[src/rtl/fma_lane_packer.sv]
`default_nettype none
// ============================================================================
// fma_lane_packer
// Packs same-precision/same-op FMA requests into 1/2/4-lane datapath batches.
// Revision: 1.0
// ============================================================================
module fma_lane_packer #(
    parameter int TIMEOUT = 8
) (
    input  logic         clk,
    input  logic         rst_n,
    input  logic         req_valid,
    output logic         req_ready,
    input  logic [1:0]   req_precision,
    input  logic [1:0]   req_op,
    input  logic [63:0]  req_a,
    input  logic [63:0]  req_b,
    input  logic [63:0]  req_c,
    input  logic         flush,
    output logic         iss_valid,
    input  logic         iss_ready,
    output logic [1:0]   iss_mode,
    output logic [1:0]   iss_precision,
    output logic [1:0]   iss_op,
    output logic [255:0] iss_a,
    output logic [255:0] iss_b,
    output logic [255:0] iss_c,
    output logic [3:0]   iss_lane_mask,
    output logic [3:0]   iss_tag,
    output logic         err_illegal
);

    localparam int              TW     = (TIMEOUT > 1) ? $clog2(TIMEOUT) : 1;
    localparam logic [TW-1:0]   C_TMAX = TW'(TIMEOUT - 1);

    typedef enum logic [1:0] {
        S_IDLE  = 2'd0,
        S_FILL  = 2'd1,
        S_ISSUE = 2'd2
    } state_t;

    state_t         state_q, state_d;
    logic           rdy_en_q;
    logic [2:0]     count_q, count_d;
    logic [TW-1:0]  timer_q, timer_d;
    logic [1:0]     prec_q, prec_d;
    logic [1:0]     op_q, op_d;
    logic [255:0]   a_q, a_d, b_q, b_d, c_q, c_d;
    logic [3:0]     mask_q, mask_d;
    logic [3:0]     tag_q, tag_d;
    logic           valid_q, valid_d;
    logic           err_q, err_d;
    logic           wr;
    logic [1:0]     lane;
    logic           w_illegal;
    logic           w_match;

    function automatic logic [2:0] cap_of(input logic [1:0] p);
        case (p)
            2'b11:   cap_of = 3'd1;
            2'b10:   cap_of = 3'd2;
            default: cap_of = 3'd4;
        endcase
    endfunction

    assign w_illegal = (req_precision == 2'b00);
    assign w_match   = (req_precision == prec_q) && (req_op == op_q);

    always_comb begin
        state_d   = state_q;
        count_d   = count_q;
        timer_d   = timer_q;
        prec_d    = prec_q;
        op_d      = op_q;
        a_d       = a_q;
        b_d       = b_q;
        c_d       = c_q;
        mask_d    = mask_q;
        tag_d     = tag_q;
        err_d     = 1'b0;
        req_ready = 1'b0;
        wr        = 1'b0;
        lane      = count_q[1:0];

        case (state_q)
            S_IDLE: begin
                req_ready = rdy_en_q;
                if (req_valid && rdy_en_q) begin
                    if (w_illegal) begin
                        err_d = 1'b1;
                    end else begin
                        wr      = 1'b1;
                        prec_d  = req_precision;
                        op_d    = req_op;
                        count_d = 3'd1;
                        timer_d = '0;
                        state_d = (cap_of(req_precision) == 3'd1) ? S_ISSUE : S_FILL;
                    end
                end
            end
            S_FILL: begin
                req_ready = rdy_en_q && (w_illegal || w_match);
                if (req_valid && req_ready) begin
                    // Any acceptance, even a dropped illegal one, restarts the idle timer.
                    timer_d = '0;
                    if (w_illegal) begin
                        err_d = 1'b1;
                    end else begin
                        wr      = 1'b1;
                        count_d = count_q + 3'd1;
                        if ((count_d == cap_of(prec_q)) || flush) begin
                            state_d = S_ISSUE;
                        end
                    end
                end else if (req_valid || flush || (timer_q == C_TMAX)) begin
                    // A stalled mismatching request closes the batch and opens the next one.
                    state_d = S_ISSUE;
                end else begin
                    timer_d = timer_q + 1'b1;
                end
            end
            S_ISSUE: begin
                if (iss_ready) begin
                    state_d = S_IDLE;
                    a_d     = '0;
                    b_d     = '0;
                    c_d     = '0;
                    mask_d  = '0;
                    count_d = '0;
                    tag_d   = tag_q + 4'd1;
                end
            end
            default: state_d = S_IDLE;
        endcase

        if (wr) begin
            a_d[{lane, 6'd0} +: 64] = req_a;
            b_d[{lane, 6'd0} +: 64] = req_b;
            c_d[{lane, 6'd0} +: 64] = req_c;
            mask_d[lane]            = 1'b1;
        end

        valid_d = (state_d == S_ISSUE);
    end

    always_ff @(posedge clk or negedge rst_n) begin
        if (!rst_n) begin
            state_q  <= S_IDLE;
            rdy_en_q <= 1'b0;
            count_q  <= '0;
            timer_q  <= '0;
            prec_q   <= '0;
            op_q     <= '0;
            a_q      <= '0;
            b_q      <= '0;
            c_q      <= '0;
            mask_q   <= '0;
            tag_q    <= '0;
            valid_q  <= 1'b0;
            err_q    <= 1'b0;
        end else begin
            state_q  <= state_d;
            rdy_en_q <= 1'b1;
            count_q  <= count_d;
            timer_q  <= timer_d;
            prec_q   <= prec_d;
            op_q     <= op_d;
            a_q      <= a_d;
            b_q      <= b_d;
            c_q      <= c_d;
            mask_q   <= mask_d;
            tag_q    <= tag_d;
            valid_q  <= valid_d;
            err_q    <= err_d;
        end
    end

    assign iss_valid     = valid_q;
    assign iss_mode      = prec_q;
    assign iss_precision = prec_q;
    assign iss_op        = op_q;
    assign iss_a         = a_q;
    assign iss_b         = b_q;
    assign iss_c         = c_q;
    assign iss_lane_mask = mask_q;
    assign iss_tag       = tag_q;
    assign err_illegal   = err_q;

endmodule
`default_nettype wire

[config.mk]
export PLATFORM = ihp-sg13g2
export DESIGN_NAME = fma_lane_packer
export DESIGN_NICKNAME = d
export VERILOG_FILES = /design/src/rtl/fma_lane_packer.sv
export SDC_FILE = /design/constraint.sdc
export NUM_CORES = 2
export LEC_CHECK = 0
export ABC_CLOCK_PERIOD_IN_PS = 1810
export BUFFER_PORTS_ARGS = -buffer_cell sg13g2_buf_2
export CORE_UTILIZATION = 54
export CTS_CLUSTER_DIAMETER = 50
export DETAILED_ROUTE_END_ITERATION = 10
export GPL_TIMING_DRIVEN = 1
export MAX_ROUTING_LAYER = Metal4
export PLACE_DENSITY = 0.91
export RECOVER_POWER = 50
export REMOVE_ABC_BUFFERS = 1
export SLEW_MARGIN = 40
export SYNTH_ARGS = -nofsm -noshare
export SYNTH_HDL_FRONTEND = slang
export SYNTH_SLANG_ARGS = --single-unit
[constraint.sdc]
create_clock -name clk -period 1.81 [get_ports clk]
set_input_delay 0.362 -clock clk [delete_from_list [all_inputs] [get_ports clk]]
set_output_delay 0.362 -clock clk [all_outputs]
set_load 0.03 [all_outputs]
==> results.toml <==
[status]
status = "finished, violations left"
failed_checks = "fanout limit, setup timing"

[worst_setup_path]
cpLargestDelayFamily = "buffers and inverters"
cp-start-kind = "flop"
cpMostUsedCell = "buf_8"
critPathBufInv = 6
r2r_start = "iss_op[1]"
cpPeakStageDelay_ns = 0.20
path_class = "flop to flop"
crit_fanout = 8
crit_required_ns = 1.98
startpoint = "iss_op[1]"
critical_path.endpoint_type = "flop"
slowest_stage = "dfrbpq_2"
crit_arrival_ns = 2.05
path_cells = "xnor2_1, nand4_1, buf_4, a21oi_2, buf_8, buf_8, buf_8, buf_4, buf_8, nand3_1, o21ai_1"

[power]
power_density_nw_per_um2 = 777
p_comb_share_pct = 23.6
netSwitchingPower_w = 0.0187
p_leak_nw = 3150
p_seq_share_pct = 50.5
p_int_w = 0.0449
switching_share_pct = 29.4
p_clk_share_pct = 25.9
ir_drop_uv = 17300

[drt]
wl_metal4_um = 32800
drtPass1Iterations = 8
drc = 0
drtIter0Drc = 5155
wl_metal3_um = 91900
num_vias = 37700
viasPerCell = 7.70
wl_per_cell_um = 46.1
postRouteAntennaNets = 0
totalWireLength_um = 226000
wl_metal2_um = 101000

[placement]
portBuffers = 985
pre_cts_ws_ns = -0.256
hpwlAfterDp_um = 151000
place_area_um2 = 75900
gp_congestion = 0.807

[clock_tree]
cts_buffers = 125
cts_tree = "done"
clock_path_buffers = 3
h-tree-depth = 4
path_clk_slew_ns = 0.03
cts-root-buf = "buf_16"
clock-sinks = 790
clk_latency_ns = 0.36

[timing]
hold_viol = 0
worst_clock_skew_ns = 0.0234
maxSlewViolCount = 0
drv_fanout = 1
rsz0062_at_grt = "yes"
tightest_slew_ns = 0.426
maxSlewHeadroom_pct = 83.0
setup_viol = 10
min_period_over_period_pct = 103
fin_crit_ns = 1.87
fin_ws_ns = -0.0609
hold_ws_ns = 0.201
fmax_mhz = 535

[die]
core_um2 = 119000
ios = 986
start_util_pct = 54.3
die_h_um = 381
fp.dieW_um = 381
die_area_um2 = 145000
rows = 91
taps = 0

[global_routing]
grt_pass1_vias = 34600
grt_max_degree = 17
antenna_found_initial = 1
grt_usage_pct = 25.8
grt_pass1_wl_um = 310000
grt-ovfl-total = 0

[synth]
syn_area_um2 = 64500
synth_cell_types = 31
ys_seq_area_share_pct = 60.0
ys_ff_latch = 790
ys_warn_count = 1
synth_flop_cell = "dfrbpq_1"
synth_cells = 3324
syn_area_per_cell_um2 = 19.4

[job]
drv_cap = 0

[layout]
final_layout_size_suffix_gt1_share_pct = 26.9
syn_to_final_growth_pct = 27.0
final_cell_mix = "1028 x buf_2, 787 x dfrbpq_1, 585 x nand2_1"
nNetsFinal = 5056
fin_area_um2 = 81900
postLayoutCoreUtil_pct = 69.0
final_common_cell = "buf_2"

[worst_hold_path]
hold_path_class = "input pin to flop"
min-delay-start = "req_a[0]"
[final timing paths]
| path | endpoint | slack, ns | cells after the start |
|---|---|---|---|
| setup / recovery | iss_a[33] | -0.06 | 11 |
| hold / removal | iss_a[0] | 0.20 | 3 |
| setup reg to reg | iss_a[33] | -0.06 | 11 |
| hold reg to reg | iss_b[48] | 0.29 | 2 |
| max in group asynchronous | iss_a[139] | -0.01 | 5 |
| min in group asynchronous | iss_c[181] | 0.62 | 2 |
[metrics by stage]
stage,total power (W),TNS (ns),instances
after global routing,0.0647,-0.423,4894
final,0.0636,-0.114,4894
after CTS,0.0628,0,4889
after detailed placement,0.0459,-28.72,4723
after floorplan,0.0365,-6235.08,2998
after global placement,0.0454,-7.91,4713
[power groups by stage]
| stage | combinational (W) | sequential (W) | clock, W |
|---|---|---|---|
| after floorplan | 0.00316 | 0.0333 | 0 |
| after global placement | 0.0136 | 0.0318 | 0 |
| after detailed placement | 0.0141 | 0.0319 | 0 |
| after CTS | 0.0147 | 0.0319 | 0.0162 |
| after global routing | 0.0156 | 0.0323 | 0.0169 |
| final | 0.0150 | 0.0321 | 0.0165 |
[tightest hold or removal path, cell delays in order]
cell	delay, ns
buf_2	0.08
nand3_1	0.04
o21ai_1	0.04
[registers in the layout, summed over array words and instances, names as in the netlist, 3 cells and up]
signal / count
count_q: 3
iss_a: 256
iss_b: 256
iss_c: 256
iss_lane_mask: 4
iss_tag: 4
timer_q: 3
[what timing repair did]
action	CTS	global route
hold buffers	0	0
endpoints found under the setup margin	114	140
pin swaps	2	12
endpoints found under the hold margin	0	0
setup buffers	1	4
resized for setup	13	34
[routing by layer]
| metal | global-route usage [%] | up-vias | share of wire, % |
|---|---|---|---|
| Metal4 | 3.07 | 0 | 15 |
| Metal2 | 47.5 | 18300 | 45 |
| Metal5 | - | - | 0 |
| Metal1 | - | 15100 | - |
| Metal3 | 26.7 | 4333 | 41 |
[layout make-up]
type	count	area [um^2]
Timing Repair Buffer	1730	16200
Multi-Input combinational cell	2203	20800
Antenna cell	1	5.44
Sequential cell	790	38700
Fill cell	4463	36800
Inverter	4	21.8
Clock inverter	32	221
Tie cell	1	7.26
Clock buffer	133	5990
[synth_stat cells (2+ instances only)]
cell	number	area, um^2
a21o_1	8	102
a21oi_1	4	36.3
a221oi_1	3	43.5
and2_1	199	1810
buf_1	153	1110
buf_16	16	726
buf_2	28	254
buf_4	20	290
buf_8	109	2570
dfrbpq_1	790	38700
inv_1	4	21.8
mux2_1	195	3540
nand2_1	585	4250
nand2b_1	5	45.4
nand3_1	578	5240
nand4_1	2	21.8
nor2_1	12	87.1
nor2b_1	4	36.3
nor3_1	5	45.4
nor4_1	2	21.8
o21ai_1	584	5300
xnor2_1	9	131
[cells by family after synthesis]
| kind of cell | Yosys count | synth area share, % |
|---|---|---|
| flops | 790 | 60.0 |
| other cells | 1 | 0.0113 |
| buf+inv | 330 | 7.71 |
| xor+xnor | 10 | 0.225 |
| simple gates | 1397 | 18.0 |
| compound gates | 601 | 8.54 |
| mux | 195 | 5.49 |
No activity file was read; power rests on OpenSTA's default activity.
